<file path="src/rtl/move_tick_ctrl.sv">
// Snake-game move timer: run/pause/over FSM with a speed level that shortens the move period.
// Ports: clk, rst (sync, active-high); start/pause_req/game_over/eat are one-cycle input pulses;
//        move_tick is a registered one-cycle enable, level the speed level, state the FSM code.
module move_tick_ctrl #(
  parameter int unsigned BASE_PERIOD = 25_000_000,
  parameter int unsigned STEP        = 2_000_000,
  parameter int unsigned MIN_PERIOD  = 5_000_000,
  parameter int unsigned MAX_LEVEL   = 7
) (
  input  logic       clk,
  input  logic       rst,
  input  logic       start,
  input  logic       pause_req,
  input  logic       game_over,
  input  logic       eat,
  output logic       move_tick,
  output logic [2:0] level,
  output logic [1:0] state
);

  typedef enum logic [1:0] {
    IDLE  = 2'd0,
    RUN   = 2'd1,
    PAUSE = 2'd2,
    OVER  = 2'd3
  } state_e;

  localparam logic [31:0] BASE_W = BASE_PERIOD;
  localparam logic [31:0] STEP_W = STEP;
  localparam logic [31:0] MIN_W  = MIN_PERIOD;
  localparam logic [2:0]  MAX_LV = 3'(MAX_LEVEL);

  state_e      state_q;
  logic [31:0] counter_q;
  logic [2:0]  level_q;
  logic [1:0]  eat_q;
  logic        move_tick_q;

  logic [31:0] dec_d;
  logic [31:0] period_d;
  logic        tick_due_d;

  // Period from the registered level. The reduction is compared against the
  // base first so the subtraction can never wrap, then floored at MIN_PERIOD.
  always_comb begin
    dec_d = 32'(level_q) * STEP_W;
    if (dec_d >= BASE_W) begin
      period_d = MIN_W;
    end else if ((BASE_W - dec_d) < MIN_W) begin
      period_d = MIN_W;
    end else begin
      period_d = BASE_W - dec_d;
    end
  end

  // ">=" rather than "==" so a level-up that shrinks the period below the
  // current count still fires on the next RUN edge instead of wrapping.
  assign tick_due_d = (counter_q >= (period_d - 32'd1));

  always_ff @(posedge clk) begin
    if (rst) begin
      state_q     <= IDLE;
      counter_q   <= '0;
      level_q     <= '0;
      eat_q       <= '0;
      move_tick_q <= 1'b0;
    end else begin
      move_tick_q <= 1'b0;
      unique case (state_q)
        IDLE, OVER: begin
          counter_q <= '0;
          if (start) begin
            state_q   <= RUN;
            counter_q <= '0;
            level_q   <= '0;
            eat_q     <= '0;
          end
        end
        RUN: begin
          if (game_over) begin
            state_q   <= OVER;
            counter_q <= '0;
          end else begin
            // The timer advances on this edge even when pausing, so the
            // count carried into PAUSE already includes this RUN cycle.
            if (tick_due_d) begin
              counter_q   <= '0;
              move_tick_q <= 1'b1;
            end else begin
              counter_q <= counter_q + 32'd1;
            end
            if (pause_req) begin
              state_q <= PAUSE;
            end else if (eat) begin
              eat_q <= eat_q + 2'd1;
              if ((eat_q == 2'd3) && (level_q < MAX_LV)) begin
                level_q <= level_q + 3'd1;
              end
            end
          end
        end
        PAUSE: begin
          // Counter deliberately untouched so the period resumes where it stopped.
          if (game_over) begin
            state_q   <= OVER;
            counter_q <= '0;
          end else if (pause_req) begin
            state_q <= RUN;
          end
        end
        default: state_q <= IDLE;
      endcase
    end
  end

  assign move_tick = move_tick_q;
  assign level     = level_q;
  assign state     = state_q;

endmodule

</file>
<file path="config.mk">
export PLATFORM = asap7
export DESIGN_NAME = move_tick_ctrl
export DESIGN_NICKNAME = d
export VERILOG_FILES = /design/src/rtl/move_tick_ctrl.sv
export SDC_FILE = /design/constraint.sdc
export NUM_CORES = 1
export LEC_CHECK = 0
export BUFFER_PORTS_ARGS = -buffer_cell BUFx2_ASAP7_75t_R
export CAP_MARGIN = 20
export CORE_UTILIZATION = 62
export CORNER = TC
export DETAILED_ROUTE_END_ITERATION = 10
export PLACE_DENSITY = 0.78
export SETUP_SLACK_MARGIN = 2.0
export SLEW_MARGIN = 10
export SYNTH_ARGS = -nofsm -noshare
export SYNTH_HDL_FRONTEND = slang
export SYNTH_SLANG_ARGS = --single-unit
</file>
<file path="constraint.sdc">
# times in ps, capacitances in fF
create_clock -name clk -period 430 [get_ports clk]
set_input_delay 43 -clock clk [delete_from_list [all_inputs] [get_ports clk]]
set_output_delay 43 -clock clk [all_outputs]
set_load 0.5 [all_outputs]
</file>
<file path="asap7_excerpts/config.mk">
# Excerpt of asap7/config.mk
# A value set with ?= is a default, which the design's own settings replace.
export DONT_USE_CELLS          = *x1p*_ASAP7* *xp*_ASAP7*
export DONT_USE_CELLS          += SDF* ICG*
export IO_PLACER_H             ?= M4
export IO_PLACER_V             ?= M5
export MIN_ROUTING_LAYER       ?= M2
export MIN_CLK_ROUTING_LAYER   ?= M4
export MAX_ROUTING_LAYER       ?= M7
</file>
<file path="asap7_excerpts/tech.lef">
# Excerpt of asap7/lef/asap7_tech_1x_201209.lef
LAYER M1
  TYPE ROUTING ;
  DIRECTION VERTICAL ;
  PITCH 0.036 ;
  WIDTH 0.018 ;
END M1
LAYER M2
  TYPE ROUTING ;
  DIRECTION HORIZONTAL ;
  WIDTH 0.018 ;
  PITCH 0.045 0.036 ;
END M2
LAYER M3
  TYPE ROUTING ;
  DIRECTION VERTICAL ;
  PITCH 0.036 ;
  WIDTH 0.018 ;
END M3
LAYER M4
  TYPE ROUTING ;
  DIRECTION HORIZONTAL ;
  PITCH 0.048 ;
  WIDTH 0.024 ;
END M4
LAYER M5
  TYPE ROUTING ;
  DIRECTION VERTICAL ;
  PITCH 0.048 ;
  WIDTH 0.024 ;
END M5
LAYER M6
  TYPE ROUTING ;
  DIRECTION HORIZONTAL ;
  PITCH 0.064 ;
  WIDTH 0.032 ;
END M6
LAYER M7
  TYPE ROUTING ;
  DIRECTION VERTICAL ;
  PITCH 0.064 ;
  WIDTH 0.032 ;
  TYPE ROUTING ;
  DIRECTION VERTICAL ;
END M7
# Excerpt of asap7/lef/asap7sc7p5t_28_R_1x_220121a.lef
SITE asap7sc7p5t
  CLASS CORE ;
  SIZE 0.054 BY 0.270 ;
END asap7sc7p5t
</file>
<file path="asap7_excerpts/setRC.tcl">
# Excerpt of asap7/setRC.tcl
# kohm/um and fF/um, for estimates until the routed wires are extracted.
set_layer_rc -layer M2 -resistance 4.62311E-02 -capacitance 1.84542E-01
set_layer_rc -layer M3 -resistance 3.63251E-02 -capacitance 1.53955E-01
set_layer_rc -layer M4 -resistance 2.03083E-02 -capacitance 1.89434E-01
set_layer_rc -layer M5 -resistance 1.93005E-02 -capacitance 1.71593E-01
set_layer_rc -layer M6 -resistance 1.18619E-02 -capacitance 1.76146E-01
set_layer_rc -layer M7 -resistance 1.25311E-02 -capacitance 1.47030E-01
set_wire_rc -signal -resistance 3.23151E-02 -capacitance 1.73323E-01
set_wire_rc -clock -resistance 5.13971E-02 -capacitance 1.44549E-01
</file>
<file path="asap7_excerpts/cells.lib">
/* Parts of the Liberty data used for synthesis and timing (excerpt, values as in the source). It
   holds, for a selection of cell families, the type with the most instances after synthesis of run
   1. Some cells of the worst setup path after layout of run 1 are included. Delay tables are given
   for some arcs of that path, cut to the rows and columns near its slews and loads. Where several
   tables fit an arc's edges, the slowest sets its delay; tables that set no delay on this path are
   left out. All files have the units and conditions of the first. Everything else is left out. */
/* asap7/lib/NLDM/asap7sc7p5t_AO_RVT_TT_nldm_211120.lib.gz */
library (asap7sc7p5t_AO_RVT_TT_nldm_211120) {
  delay_model : table_lookup;
  capacitive_load_unit (1,ff);
  leakage_power_unit : "1pW";
  time_unit : "1ps";
  voltage_unit : "1V";
  input_threshold_pct_fall : 50;
  input_threshold_pct_rise : 50;
  nom_temperature : 25;
  nom_voltage : 0.7;
  output_threshold_pct_fall : 50;
  output_threshold_pct_rise : 50;
  slew_lower_threshold_pct_fall : 10;
  slew_lower_threshold_pct_rise : 10;
  slew_upper_threshold_pct_fall : 90;
  slew_upper_threshold_pct_rise : 90;
  operating_conditions (PVT_0P7V_25C) {
    process : 1;
    temperature : 25;
    voltage : 0.7;
  }
  lu_table_template (delay_template_7x7_x1) {
    variable_1 : input_net_transition;
    variable_2 : total_output_net_capacitance;
  }
  cell (AO21x1_ASAP7_75t_R) {
    area : 0.08748;
    leakage_power () {
      value : 121.333;
    }
    pin (Y) {
      direction : output;
      function : "(A1 * A2) + (B)";
      max_capacitance : 46.08;
    }
    pin (A1) {
      direction : input;
      capacitance : 0.556025;
      rise_capacitance : 0.556025;
      fall_capacitance : 0.547479;
    }
    pin (A2) {
      direction : input;
      capacitance : 0.57002;
      rise_capacitance : 0.57002;
      fall_capacitance : 0.56961;
    }
    pin (B) {
      direction : input;
      capacitance : 0.570737;
      rise_capacitance : 0.56451;
      fall_capacitance : 0.570737;
    }
  }
  cell (AOI21x1_ASAP7_75t_R) {
    area : 0.11664;
    pin (Y) {
      direction : output;
      function : "(!A1 * !B) + (!A2 * !B)";
      max_capacitance : 23.04;
      timing () {
        related_pin : "B";
        timing_sense : negative_unate;
        timing_type : combinational;
        when : "(A1 * !A2)";
        cell_fall (delay_template_7x7_x1) {
          index_1 ("10, 20, 40");
          index_2 ("0.36, 0.72, 1.44");
          values ( \
            "7.20458, 8.33107, 10.2108", \
            "9.29622, 10.8268, 13.32", \
            "12.1319, 14.1958, 17.6991" \
          );
        }
      }
    }
    pin (A1) {
      direction : input;
      capacitance : 1.11252;
      rise_capacitance : 1.09883;
      fall_capacitance : 1.11252;
    }
    pin (A2) {
      direction : input;
      capacitance : 0.963289;
      rise_capacitance : 0.963289;
      fall_capacitance : 0.962465;
    }
    pin (B) {
      direction : input;
      capacitance : 1.13437;
      rise_capacitance : 1.13437;
      fall_capacitance : 1.1324;
    }
  }
}
/* asap7/lib/NLDM/asap7sc7p5t_INVBUF_RVT_TT_nldm_220122.lib.gz */
library (asap7sc7p5t_INVBUF_RVT_TT_nldm_211120) {
  lu_table_template (delay_template_7x7_x1) {
    variable_1 : input_net_transition;
    variable_2 : total_output_net_capacitance;
  }
  cell (BUFx3_ASAP7_75t_R) {
    area : 0.08748;
    pin (Y) {
      direction : output;
      function : "A";
      max_capacitance : 92.16;
      timing () {
        related_pin : "A";
        timing_sense : positive_unate;
        timing_type : combinational;
        cell_fall (delay_template_7x7_x1) {
          index_1 ("10, 20, 40");
          index_2 ("5.76, 11.52");
          values ( \
            "24.3236, 30.9962", \
            "27.9728, 34.4761", \
            "34.4179, 41.1153" \
          );
        }
      }
    }
    pin (A) {
      direction : input;
      capacitance : 0.62959;
      rise_capacitance : 0.62959;
      fall_capacitance : 0.629566;
    }
  }
  cell (INVx1_ASAP7_75t_R) {
    area : 0.04374;
    leakage_power () {
      value : 51.1588;
    }
    pin (Y) {
      direction : output;
      function : "!A";
      max_capacitance : 46.08;
    }
    pin (A) {
      direction : input;
      capacitance : 0.619928;
      rise_capacitance : 0.619928;
      fall_capacitance : 0.619647;
    }
  }
}
/* asap7/lib/NLDM/asap7sc7p5t_OA_RVT_TT_nldm_211120.lib.gz */
library (asap7sc7p5t_OA_RVT_TT_nldm_211120) {
  lu_table_template (delay_template_7x7_x1) {
    variable_1 : input_net_transition;
    variable_2 : total_output_net_capacitance;
  }
  cell (OA211x2_ASAP7_75t_R) {
    area : 0.11664;
    pin (Y) {
      direction : output;
      function : "(A1 * B * C) + (A2 * B * C)";
      max_capacitance : 92.16;
      timing () {
        related_pin : "C";
        timing_sense : positive_unate;
        timing_type : combinational;
        when : "(A1 * A2 * B)";
        cell_fall (delay_template_7x7_x1) {
          index_1 ("10, 20");
          index_2 ("1.44, 2.88, 5.76");
          values ( \
            "38.6479, 42.7264, 49.1665", \
            "42.104, 46.1781, 52.5883" \
          );
        }
      }
    }
    pin (A1) {
      direction : input;
      capacitance : 0.488092;
      rise_capacitance : 0.483123;
      fall_capacitance : 0.488092;
    }
    pin (A2) {
      direction : input;
      capacitance : 0.516908;
      rise_capacitance : 0.516651;
      fall_capacitance : 0.516908;
    }
    pin (B) {
      direction : input;
      capacitance : 0.393812;
      rise_capacitance : 0.393812;
      fall_capacitance : 0.387549;
    }
    pin (C) {
      direction : input;
      capacitance : 0.404454;
      rise_capacitance : 0.404454;
      fall_capacitance : 0.395856;
    }
  }
}
/* asap7/lib/NLDM/asap7sc7p5t_SEQ_RVT_TT_nldm_220123.lib */
library (asap7sc7p5t_SEQ_RVT_TT_nldm_220123) {
  lu_table_template (delay_template_7x7) {
    variable_1 : input_net_transition;
    variable_2 : total_output_net_capacitance;
  }
  cell (DFFHQNx1_ASAP7_75t_R) {
    area : 0.2916;
    leakage_power () {
      value : 229.737;
    }
    pin (QN) {
      direction : output;
      function : "IQN";
      max_capacitance : 46.08;
    }
    pin (CLK) {
      direction : input;
      capacitance : 0.474736;
      rise_capacitance : 0.474467;
      fall_capacitance : 0.474736;
    }
    pin (D) {
      direction : input;
      capacitance : 0.558822;
      rise_capacitance : 0.558822;
      fall_capacitance : 0.555706;
    }
    ff (IQN,IQNN) {
      clocked_on : "CLK";
      next_state : "!D";
    }
  }
  cell (DFFHQNx2_ASAP7_75t_R) {
    area : 0.30618;
    pin (QN) {
      direction : output;
      function : "IQN";
      max_capacitance : 92.16;
      timing () {
        related_pin : "CLK";
        timing_sense : non_unate;
        timing_type : rising_edge;
        cell_fall (delay_template_7x7) {
          index_1 ("20, 40");
          index_2 ("1.44, 2.88, 5.76");
          values ( \
            "62.0202, 68.0518, 77.445", \
            "67.6857, 73.7106, 83.1076" \
          );
        }
      }
    }
    pin (CLK) {
      direction : input;
      capacitance : 0.474859;
      rise_capacitance : 0.474859;
      fall_capacitance : 0.474516;
    }
    pin (D) {
      direction : input;
      capacitance : 0.559029;
      rise_capacitance : 0.559029;
      fall_capacitance : 0.555874;
    }
    ff (IQN,IQNN) {
      clocked_on : "CLK";
      next_state : "!D";
    }
  }
}
/* asap7/lib/NLDM/asap7sc7p5t_SIMPLE_RVT_TT_nldm_211120.lib.gz */
library (asap7sc7p5t_SIMPLE_RVT_TT_nldm_211120) {
  lu_table_template (delay_template_7x7_x1) {
    variable_1 : input_net_transition;
    variable_2 : total_output_net_capacitance;
  }
  cell (AND3x1_ASAP7_75t_R) {
    area : 0.08748;
    leakage_power () {
      value : 100.76;
    }
    pin (Y) {
      direction : output;
      function : "(A * B * C)";
      max_capacitance : 46.08;
    }
    pin (A) {
      direction : input;
      capacitance : 0.589755;
      rise_capacitance : 0.589102;
      fall_capacitance : 0.589755;
    }
    pin (B) {
      direction : input;
      capacitance : 0.553015;
      rise_capacitance : 0.553015;
      fall_capacitance : 0.541101;
    }
    pin (C) {
      direction : input;
      capacitance : 0.55229;
      rise_capacitance : 0.55229;
      fall_capacitance : 0.539277;
    }
  }
  cell (AND4x1_ASAP7_75t_R) {
    area : 0.10206;
    pin (Y) {
      direction : output;
      function : "(A * B * C * D)";
      max_capacitance : 46.08;
      timing () {
        related_pin : "C";
        timing_sense : positive_unate;
        timing_type : combinational;
        cell_rise (delay_template_7x7_x1) {
          index_1 ("10, 20");
          index_2 ("0.72, 1.44");
          values ( \
            "30.149, 34.2981", \
            "31.9729, 36.1195" \
          );
        }
      }
    }
    pin (A) {
      direction : input;
      capacitance : 0.59462;
      rise_capacitance : 0.593463;
      fall_capacitance : 0.59462;
    }
    pin (B) {
      direction : input;
      capacitance : 0.552521;
      rise_capacitance : 0.552521;
      fall_capacitance : 0.541169;
    }
    pin (C) {
      direction : input;
      capacitance : 0.549304;
      rise_capacitance : 0.549304;
      fall_capacitance : 0.53609;
    }
    pin (D) {
      direction : input;
      capacitance : 0.567779;
      rise_capacitance : 0.567779;
      fall_capacitance : 0.554802;
    }
  }
  cell (NOR2x1_ASAP7_75t_R) {
    area : 0.08748;
    leakage_power () {
      value : 82.0628;
    }
    pin (Y) {
      direction : output;
      function : "(!A * !B)";
      max_capacitance : 46.08;
    }
    pin (A) {
      direction : input;
      capacitance : 1.00136;
      rise_capacitance : 0.963743;
      fall_capacitance : 1.00136;
    }
    pin (B) {
      direction : input;
      capacitance : 1.01718;
      rise_capacitance : 1.01718;
      fall_capacitance : 1.01471;
    }
  }
  cell (XOR2x2_ASAP7_75t_R) {
    area : 0.16038;
    pin (Y) {
      direction : output;
      function : "(A * !B) + (!A * B)";
      max_capacitance : 92.16;
      timing () {
        related_pin : "A";
        timing_sense : negative_unate;
        timing_type : combinational;
        when : "B";
        cell_rise (delay_template_7x7_x1) {
          index_1 ("20, 40, 80");
          index_2 ("1.44, 2.88");
          values ( \
            "37.0541, 40.8184", \
            "42.2355, 46.0374", \
            "49.7168, 53.4988" \
          );
        }
      }
    }
    pin (A) {
      direction : input;
      capacitance : 0.920837;
      rise_capacitance : 0.839147;
      fall_capacitance : 0.920837;
    }
    pin (B) {
      direction : input;
      capacitance : 0.972031;
      rise_capacitance : 0.972031;
      fall_capacitance : 0.964337;
    }
  }
}
</file>
## Use of the excerpt's cells after synthesis of run 1

Instances and area:

| cell type | number | total area (um2) |
|---|---|---|
| NOR2x1 | 35 | 3.062 |
| INVx1 | 35 | 1.531 |
| DFFHQNx1 | 33 | 9.623 |
| AO21x1 | 22 | 1.925 |
| AND3x1 | 21 | 1.837 |
| AND4x1 | 13 | 1.327 |
| OA211x2 | 10 | 1.166 |
| AOI21x1 | 5 | 0.583 |
| BUFx3 | 5 | 0.437 |
| XOR2x2 | 3 | 0.481 |
| other types (25) | 171 | 18.706 |
| total | 353 | 40.678 |

## Worst setup path after layout of run 1, arc by arc

Loads are pin plus wire capacitance. Wire resistance can move a delay away from a plain table lookup.

- Kind: reg-to-reg
- Clock arrival at the launching flip-flop: 52.1 ps

Arc by arc:

| cell type | arc | edges | wire delay to the input (ps) | slew at the input (ps) | fanout | load (fF) | arc delay (ps) |
|---|---|---|---|---|---|---|---|
| DFFHQNx2 | CLK->QN | rise->fall | 0.0 | 33.1 | 4 | 3.43 | 73.4 |
| BUFx3 | A->Y | fall->fall | 0.4 | 32.8 | 12 | 10.75 | 37.2 |
| XOR2x2 | A->Y | fall->rise | 1.0 | 30.9 | 1 | 0.70 | 37.9 |
| AND4x1 | C->Y | rise->rise | 0.1 | 10.1 | 1 | 1.40 | 34.0 |
| AOI21x1 | B->Y | rise->fall | 0.1 | 21.3 | 2 | 1.19 | 12.7 |
| AO221x1 | A1->Y | fall->fall | 0.1 | 14.6 | 1 | 0.53 | 30.0 |
| OA211x2 | C->Y | fall->fall | 0.0 | 11.3 | 1 | 0.63 | 36.8 |
| OA211x2 | C->Y | fall->fall | 0.1 | 12.7 | 2 | 2.11 | 41.4 |
| BUFx6f | A->Y | fall->fall | 0.2 | 17.9 | 24 | 16.56 | 26.2 |
| AND3x1 | C->Y | fall->fall | 5.1 | 30.8 | 8 | 5.28 | 38.8 |
| AO221x1 | B2->Y | fall->fall | 0.3 | 42.0 | 1 | 0.58 | 37.2 |

- Arrival: 465.1 ps
- Data required time: 479.3 ps
- Path slack: 14.2 ps

==> results.sh, run 1 <==
export IMPL_remaining_drc_errors=0
export IMPL_grtUsageTotal_pct=9.73
export IMPL_ant_nets=0
export IMPL_hold_path_class="in -> reg"
export IMPL_numPortBuffers=11
export IMPL_layout_drive_gt1_share_pct=30.3
export IMPL_wl_per_cell_um=1.90
export IMPL_grt_pass1_vias=2827
export IMPL_r2r_cells=10
export IMPL_die_area_um2=102
export IMPL_synth_seq_cells=33
export IMPL_min_period_ps=416
export IMPL_status="finished, final reports clean"
export IMPL_p_per_area_nw_per_um2=3920
export IMPL_postCtsHoldBufs=0
export IMPL_rr_endpoint="counter_q[6]"
export IMPL_leakage_nw=41.9
export IMPL_vias=3326
export IMPL_yosys_warnings=1
export IMPL_yosysTopAreaCellShare_pct=23.7
export IMPL_arrival_ps=465
export IMPL_initial_utilization_pct=64.6
export IMPL_reg2reg_from="level[1]"
export IMPL_max_freq_mhz=2400
export IMPL_root_buffer="BUFx2"
export IMPL_path_clk_slew_ps=33
export IMPL_period_share_pct=96.7
export IMPL_syn_area_um2=40.7
export IMPL_skew_ps=5.34
export IMPL_rsz0062_at_grt="false"
export IMPL_viasPerCell=7.96
export IMPL_ys_types=35
export IMPL_tightestPinTransition_ps=171
export IMPL_crit_start="level[1]"
export IMPL_hold_violations=0
export IMPL_setup_violations=0
export IMPL_drtIter0Drc=109
export IMPL_cts_buffer_depth=2
export IMPL_slew_headroom_pct=46.5
export IMPL_fin_util_pct=67.4
export IMPL_clk_latency_ps=52
export IMPL_antenna_cells=0
export IMPL_tns_ps=0
export IMPL_synthToLayoutAreaGrowth_pct=4.34
export IMPL_fp_row_count=29
export IMPL_path_max_fanout=24
export IMPL_postSynthCellCount=353
export IMPL_irDropWorstVdd_uv=1040
export IMPL_cts_htree_levels=2
export IMPL_avgSynthCellArea_um2=0.115
export IMPL_multi_input_area_um2=26.5
export IMPL_crit_path_end_kind="flip-flop"
export IMPL_wl_um=793
export IMPL_ys_top_cells_by_area="DFFHQNx1 (24%), NOR2x1 (7.5%), AO21x1 (4.7%), AND3x1 (4.5%), AND2x2 (4.3%)"
export IMPL_n_fill_cell=337
export IMPL_cts_tree="built"
export IMPL_grt_pass1_wl_mm=1.30
export IMPL_required_ps=479
export IMPL_die_x_um=10.1
export IMPL_ys_seq_area_share_pct=23.7
export IMPL_fp_dieH_um=10.1
export IMPL_placeableCoreArea_um2=63.0
export IMPL_dp_hpwl_um=562
export IMPL_pin_count=12
export IMPL_tritoncts_num_buffers=5
export IMPL_clkSinkCount=33
export IMPL_drt_first_pass_iters=4
export IMPL_grt_overflow_total=0
export IMPL_drv_cap=0
export IMPL_setup_worst_path_end="counter_q[6]"
export IMPL_grt_max_degree=27
export IMPL_reg2reg_slack_ps=14
export IMPL_finalMaxSlewViolations=0
export IMPL_crit_type="reg -> reg"
export IMPL_final_cell_mix="INVx1 (35), NOR2x1 (35), DFFHQNx1 (32)"
export IMPL_regArea_um2=9.64
export IMPL_final_nets=366
export IMPL_syn_num_nets=359
export IMPL_globalplace_congestion=0.581
export IMPL_synth_top_area_cell="DFFHQNx1"
export IMPL_start_kind="flip-flop"
routing by layer:
metal  GRT usage [%]  routed length, um  vias up
M2              24.0                300     1786
M6                 0                  0        0
M5              1.86                 10        0
M3              18.9                391      231
M7                 0                  0        -
M1                 -                  -     1292
M4              2.39                 91       17
report_power, final:
group          leakage (nW)  internal (mW)  switching [mW]
Combinational          34.0        0.00973          0.0139
Clock                 0.546         0.0184          0.0312
Sequential             7.29         0.0915         0.00150
Total                  41.9          0.120          0.0465
state kept, by name (all words and copies together), names as in the netlist:
signal and flops:
counter_q 25, level 3, state 2, move_tick 1, eat_q 2
worst min path at each step:
stage / slack (ps) / to / cells past startpoint / start
2_1_floorplan: 65 / eat_q[1] / 2 / eat_q[1]
6_report: 13 / level[1] / 2 / rst
4_1_cts: 14 / level[1] / 2 / rst
3_5_place_dp: 67 / eat_q[1] / 2 / eat_q[1]
5_1_grt: 12 / level[1] / 2 / rst
3_3_place_gp: 66 / eat_q[1] / 2 / eat_q[1]
critical path, stage by stage (launching register included):
cell and delay, ps:
DFFHQNx2 73, BUFx3 37, XOR2x2 38, AND4x1 34
AOI21x1 13, AO221x1 30, OA211x2 37, OA211x2 41
BUFx6f 26, AND3x1 39, AO221x1 37
final cells by class:
class / instances / area share (%)
multi-input combinational: 255 / 62.5
sequential: 33 / 22.7
timing repair buffer: 28 / 5.67
tap: 58 / 3.98
inverter: 37 / 3.88
clock buffer: 7 / 1.31
synth_stat cells:
| library cell | instances |
|---|---|
| AND2x2 | 20 |
| AND3x1 | 21 |
| AND4x1 | 13 |
| AND5x1 | 15 |
| AO211x2 | 2 |
| AO21x1 | 22 |
| AO221x1 | 12 |
| AO22x1 | 3 |
| AO32x1 | 11 |
| AOI211x1 | 1 |
| AOI21x1 | 5 |
| BUFx12f | 2 |
| BUFx2 | 15 |
| BUFx3 | 5 |
| BUFx4f | 1 |
| BUFx6f | 5 |
| DFFHQNx1 | 33 |
| INVx1 | 35 |
| INVx2 | 2 |
| MAJx2 | 2 |
| NAND2x1 | 10 |
| NOR2x1 | 35 |
| NOR2x2 | 1 |
| OA211x2 | 10 |
| OA21x2 | 16 |
| OA22x2 | 1 |
| OAI21x1 | 5 |
| OR2x2 | 8 |
| OR3x1 | 19 |
| OR3x2 | 1 |
| OR4x1 | 10 |
| OR4x2 | 1 |
| XNOR2x1 | 2 |
| XNOR2x2 | 6 |
| XOR2x2 | 3 |
what timing repair did:
action | in CTS | in global routing
setup buffers | 0 | 1
resized for setup | 0 | 1
setup endpoints to repair | 0 | 8
through the flow:
stage	power, mW	worst slack, ps	cell area, um2	hold WS (ps)	cells
6_report	0.166	14.2	42.4	13.0	418
5_1_grt	0.170	8.35	42.4	12.2	418
4_1_cts	0.166	10.2	42.3	13.8	417
3_5_place_dp	0.121	14.3	41.8	67.0	410
3_3_place_gp	0.120	21.0	41.8	66.1	410
2_1_floorplan	0.117	45.3	40.7	64.5	353
cells by family (layout without fill, tap and decap cells):
group | Yosys count | in the layout | synth area share, %
AOI/OAI and AO/OA | 88 | 88 | 24.8
buffers and inverters | 65 | 72 | 11.2
and+or+nand+nor | 154 | 154 | 35.3
adders and majority gates | 2 | 2 | 0.645
DFF | 33 | 33 | 23.7
xor gates and xnor gates | 11 | 11 | 4.41
No activity file was read; power rests on OpenSTA's default activity.
==> inputs of run 2 (changes only) <==
ABC_AREA = 1   (was unset)
==> run 2 against run 1 <==
Effect of this change: clock skew shrank 0.72 ps; via count shrank 14%; combinational power increased to 5.3 times the previous value; routed wire length decreased by 13%; non-clock buffer count is 12 lower; critical path type unchanged; highest routed layer unchanged.
==> results.sh, run 2 <==
export IMPL_yosysTopAreaCellShare_pct=23.5
export IMPL_synth_cells_most_frequent="NAND2x1 (75), INVx1 (48), AOI21x1 (47)"
export IMPL_grtUsagem4_pct=1.87
export IMPL_clk_latency_ps=51
export IMPL_r2r_cells=11
export IMPL_remaining_drc_errors=0
export IMPL_grt_busiest_layer="M2"
export IMPL_postCtsHoldBufs=0
export IMPL_wl_per_cell_um=1.59
export IMPL_n_fill_cell=377
export IMPL_synth_most_common_cell="NAND2x1"
export IMPL_ys_top_cells_by_area="DFFHQNx1 (23%), NAND2x1 (16%), AOI21x1 (13%), NOR2x1 (9.0%), INVx1 (5.1%)"
export IMPL_vias=2853
export IMPL_multi_input_area_um2=27.7
export IMPL_arrival_ps=423
export IMPL_status="finished, final reports clean"
export IMPL_globalplace_congestion=0.567
export IMPL_viasPerCell=6.57
export IMPL_wl_um=689
export IMPL_crit_type="reg -> reg"
export IMPL_tritoncts_num_buffers=5
export IMPL_slew_headroom_pct=63.0
export IMPL_min_path_cells=3
export IMPL_yosys_warnings=1
export IMPL_initial_utilization_pct=64.6
export IMPL_grtUsagem3_pct=18.5
export IMPL_grt_pass1_vias=2712
export IMPL_regArea_um2=9.62
export IMPL_p_clk_share_pct=17.0
export IMPL_path_clk_slew_ps=30
export IMPL_final_cell_mix="NAND2x1 (75), INVx1 (48), AOI21x1 (47)"
export IMPL_required_ps=465
export IMPL_finalMaxSlewViolations=0
export IMPL_die_area_um2=103
export IMPL_cts_tree="built"
export IMPL_min_to="counter_q[3]"
export IMPL_total_power_uw=281
export IMPL_synth_ff_type="DFFHQNx1"
export IMPL_synthToLayoutAreaGrowth_pct=4.87
export IMPL_grt_pass1_wl_mm=1.18
export IMPL_path_max_fanout=26
export IMPL_max_freq_mhz=2580
export IMPL_largest_reg_flops=25
export IMPL_tns_ps=0
export IMPL_synthArstFlopShare_pct=0
export IMPL_min_delay_start="game_over"
export IMPL_final_nets=382
export IMPL_syn_num_nets=375
export IMPL_drtIter0Drc=66
export IMPL_p_per_area_nw_per_um2=6530
export IMPL_reg2reg_slack_ps=42
export IMPL_synth_seq_cells=33
export IMPL_hold_path_class="in -> reg"
export IMPL_rsz0062_at_grt="false"
export IMPL_rr_endpoint="counter_q[2]"
export IMPL_p_switching_uw=118
export IMPL_tightestPinTransition_ps=118
export IMPL_die_x_um=10.1
export IMPL_min_period_ps=388
export IMPL_swShare_pct=41.9
export IMPL_placeableCoreArea_um2=63.4
export IMPL_drt_first_pass_iters=2
export IMPL_start_kind="flip-flop"
export IMPL_internal_power_uw=163
export IMPL_crit_path_end_kind="flip-flop"
export IMPL_fp_row_count=29
export IMPL_postSynthCellCount=369
export IMPL_avgSynthCellArea_um2=0.111
export IMPL_layout_drive_gt1_share_pct=15.7
export IMPL_grt_max_degree=27
export IMPL_seq_power_share_pct=38.9
export IMPL_reg2reg_from="level[0]"
export IMPL_fp_dieH_um=10.1
export IMPL_post_cts_setup_buffer_count=0
export IMPL_setup_violations=0
export IMPL_ys_types=25
export IMPL_numPortBuffers=11
export IMPL_ctsResizeCount=0
export IMPL_synth_top_area_cell="DFFHQNx1"
export IMPL_drv_cap=0
export IMPL_irDropWorstVdd_uv=1430
export IMPL_clkSinkCount=33
export IMPL_dp_hpwl_um=535
export IMPL_top_register="counter_q"
export IMPL_gr_usage_m2_pct=20.6
export IMPL_skew_ps=4.62
export IMPL_grt_overflow_total=0
export IMPL_period_share_pct=90.1
export IMPL_ys_seq_area_share_pct=23.5
export IMPL_final_common_cell="NAND2x1"
export IMPL_hold_violations=0
export IMPL_pin_count=12
export IMPL_cts_htree_levels=2
export IMPL_root_buffer="BUFx2"
export IMPL_grtUsageTotal_pct=8.88
export IMPL_ant_nets=0
export IMPL_pwr_share_comb_pct=44.1
export IMPL_antenna_cells=0
export IMPL_cts_buffer_depth=2
export IMPL_leakage_nw=37.0
export IMPL_syn_area_um2=41.0
==> run 2: cell count changes in the layout (fill, tap and decap cells not counted), moves of 13 or more <==
cell	change
AND4x1	-13
NAND2x1	+65
AOI21x1	+42
INVx1	+13
AND5x1	-15
OR3x1	-16
==> run 2: cell families after synthesis <==
family / after synthesis / share of synthesized area, %
buffers and inverters: 64 / 8.89
AND/OR/NAND/NOR: 170 / 39.2
XOR/XNOR: 4 / 1.57
AO/OA/AOI/OAI: 98 / 26.9
flip-flops: 33 / 23.5
==> run 2: cell type report <==
type	instances	share of cell area [%]
repair buffers	16	3.02
flip-flops and latches	33	22.4
multi-input cells	272	64.5
well taps	58	3.93
inverters	48	4.88
clock buffers	7	1.29
==> run 2: worst max-delay path by stage <==
stage / startpoint / to / cells past startpoint
finish: level[0] / counter_q[2] / 11
global route: level[0] / counter_q[4] / 11
floorplan: level[0] / counter_q[15] / 11
CTS: level[0] / counter_q[0] / 11
global placement: level[0] / counter_q[24] / 11
detailed placement: level[0] / counter_q[5] / 11
==> run 2: power groups by stage <==
| stage | Clock, mW | Combinational (mW) | Sequential, mW |
|---|---|---|---|
| after floorplan | 0 | 0.116 | 0.108 |
| after global placement | 0 | 0.122 | 0.113 |
| after detailed placement | 0 | 0.123 | 0.113 |
| after CTS | 0.0486 | 0.124 | 0.109 |
| after global routing | 0.0507 | 0.130 | 0.110 |
| final | 0.0478 | 0.124 | 0.109 |
==> run 2: through the flow <==
stage | utilization [%] | hold WS, ps | setup slack [ps] | instances | instance area (um2)
after floorplan | - | 56.9 | 84.3 | 369 | 41.0
after global placement | 66.9 | 60.4 | 57.6 | 427 | 42.4
after detailed placement | 66.9 | 60.8 | 49.5 | 427 | 42.4
after CTS | 67.8 | 21.7 | 44.8 | 434 | 43.0
after global routing | 67.8 | 23.8 | 23.1 | 434 | 43.0
final | 67.8 | 24.3 | 42.4 | 434 | 43.0
==> run 2: critical path, stage by stage, from the launching register on <==
cell,delay (ps)
DFFHQNx1,85
INVx1,61
AOI21x1,41
NOR3x1,24
OAI21x1,22
NOR2x2,15
NAND2x1,17
AOI21x1,12
AOI21x1,16
BUFx6f,39
NAND2x1,17
AOI21x1,14
==> run 2: routing by layer <==
metal,up-vias,wire [um]
M1,1201,-
M2,1551,296
M3,90,343
M4,11,40
M6,0,0
M5,0,9
M7,-,0
==> inputs of run 3 (changes only) <==
PLACE_DENSITY = 0.83   (was 0.78)
==> run 3 against run 2 <==
Effect of this change: clock skew down 0.11 ps; worst hold slack got worse by 4.7 ps; die area is the same.
==> results.sh, run 3 (synthesis results as in run 2) <==
export IMPL_status="finished, final reports clean"
export IMPL_seq_power_share_pct=38.6
export IMPL_grt_max_degree=21
export IMPL_wl_m3_um=371
export IMPL_tritoncts_num_buffers=5
export IMPL_grtUsageTotal_pct=9.16
export IMPL_final_cell_mix="NAND2x1 (75), INVx1 (48), AOI21x1 (47)"
export IMPL_layout_drive_gt1_share_pct=16.1
export IMPL_viasPerCell=6.67
export IMPL_wl_m2_um=273
export IMPL_p_clk_share_pct=17.4
export IMPL_remaining_drc_errors=0
export IMPL_min_to="counter_q[17]"
export IMPL_path_clk_slew_ps=31
export IMPL_drv_cap=0
export IMPL_pin_count=12
export IMPL_post_cts_setup_buffer_count=0
export IMPL_synthToLayoutAreaGrowth_pct=5.44
export IMPL_cts_buffer_depth=2
export IMPL_tns_ps=0
export IMPL_clk_latency_ps=52
export IMPL_leakage_nw=37.6
export IMPL_period_share_pct=91.7
export IMPL_arrival_ps=432
export IMPL_place_ws_ps=39.1
export IMPL_dr_wl_m4_um=48
export IMPL_tightestPinTransition_ps=121
export IMPL_critPathSlowestCell="DFFHQNx1"
export IMPL_top_register="counter_q"
export IMPL_wl_um=705
export IMPL_numPortBuffers=11
export IMPL_fin_area_um2=43.2
export IMPL_rsz0062_at_grt="false"
export IMPL_irDropWorstVdd_uv=2120
export IMPL_fin_util_pct=68.1
export IMPL_crit_chain="NAND2x2, NAND2x1, AOI21x1, OAI21x1, NOR2x2, NAND2x1, NOR2x1, AOI21x1, BUFx6f, NAND2x1, AOI21x1"
export IMPL_internal_power_uw=163
export IMPL_p_switching_uw=119
export IMPL_cts_tree="built"
export IMPL_placeableCoreArea_um2=63.4
export IMPL_swShare_pct=42.3
export IMPL_start_kind="flip-flop"
export IMPL_regArea_um2=9.62
export IMPL_grt_overflow_total=0
export IMPL_reg2reg_slack_ps=36
export IMPL_reg2reg_from="level[1]"
export IMPL_placed_area_um2=42.7
export IMPL_drtIter0Drc=58
export IMPL_final_common_cell="NAND2x1"
export IMPL_wl_per_cell_um=1.62
export IMPL_rr_endpoint="counter_q[0]"
export IMPL_ant_nets=0
export IMPL_antenna_cells=0
export IMPL_fp_row_count=29
export IMPL_grt_pass1_vias=2781
export IMPL_skew_ps=4.50
export IMPL_initial_utilization_pct=64.6
export IMPL_hold_path_class="in -> reg"
export IMPL_final_nets=384
export IMPL_cp_slowest_stage_delay_ps=105
export IMPL_r2r_cells=11
export IMPL_max_freq_mhz=2540
export IMPL_clkSinkCount=33
export IMPL_min_delay_start="rst"
export IMPL_fp_dieH_um=10.1
export IMPL_dp_cells=429
export IMPL_vias=2910
export IMPL_largest_reg_flops=25
export IMPL_globalplace_congestion=0.562
export IMPL_finalMaxSlewViolations=0
export IMPL_die_x_um=10.1
export IMPL_p_per_area_nw_per_um2=6530
export IMPL_drt_first_pass_iters=4
export IMPL_required_ps=467
export IMPL_pwr_share_comb_pct=44.1
export IMPL_min_path_cells=2
export IMPL_min_period_ps=394
export IMPL_fin_cells=436
export IMPL_die_area_um2=103
export IMPL_n_fill_cell=355
export IMPL_path_max_fanout=10
export IMPL_multi_input_area_um2=27.7
export IMPL_setup_violations=0
export IMPL_finalWorstSetupSlack_ps=35.6
export IMPL_crit_type="reg -> reg"
export IMPL_dp_hpwl_um=562
export IMPL_crit_path_end_kind="flip-flop"
export IMPL_root_buffer="BUFx2"
export IMPL_slew_headroom_pct=62.1
export IMPL_ctsResizeCount=0
export IMPL_cts_htree_levels=2
export IMPL_postCtsHoldBufs=0
export IMPL_grt_pass1_wl_mm=1.21
export IMPL_hold_violations=0
run 3: changes by cell type in the layout (fill, tap and decap cells not counted), sizes merged:
cell	before	now
BUF	23	25
run 3: cell type report:
class / instances / area share [%]
timing repair buffer: 18 / 3.54
clock buffer: 7 / 1.28
tap: 58 / 3.91
sequential: 33 / 22.3
inverter: 48 / 4.86
multi-input combinational: 272 / 64.1
run 3: stage by stage:
stage / hold WS, ps / total power [mW]
5_1_grt: 18.7 / 0.292
3_3_place_gp: 60.6 / 0.236
4_1_cts: 19.5 / 0.283
2_1_floorplan: 56.9 / 0.224
6_report: 19.6 / 0.282
3_5_place_dp: 61.2 / 0.237
run 3: power by group through the flow:
stage          sequential [mW]  combinational (mW)  clock (mW)
2_1_floorplan            0.108               0.116           0
4_1_cts                  0.109               0.124      0.0494
3_5_place_dp             0.113               0.124           0
6_report                 0.109               0.124      0.0490
5_1_grt                  0.109               0.131      0.0522
3_3_place_gp             0.113               0.123           0
run 3: critical path: cells and delay by family, from the launching register on:
family | cells | cell delay, ps
AOI/OAI and AO/OA | 4 | 92
DFF | 1 | 104
buffers and inverters | 1 | 38
and+or+nand+nor | 6 | 138
run 3: worst max path at each step:
stage	cells past startpoint	start	end
2_1_floorplan	11	level[0]	counter_q[15]
3_3_place_gp	11	level[1]	counter_q[17]
3_5_place_dp	11	level[1]	counter_q[17]
4_1_cts	11	level[1]	counter_q[3]
5_1_grt	11	level[1]	counter_q[0]
6_report	11	level[1]	counter_q[0]
run 3: per-layer routing:
metal	vias up	global-route usage (%)	part of all wire [%]
M1	1205	-	-
M2	1564	20.4	39
M3	129	19.6	53
M4	12	2.07	6.8
M5	0	1.99	1.7
M6	0	0	0
M7	-	0	0
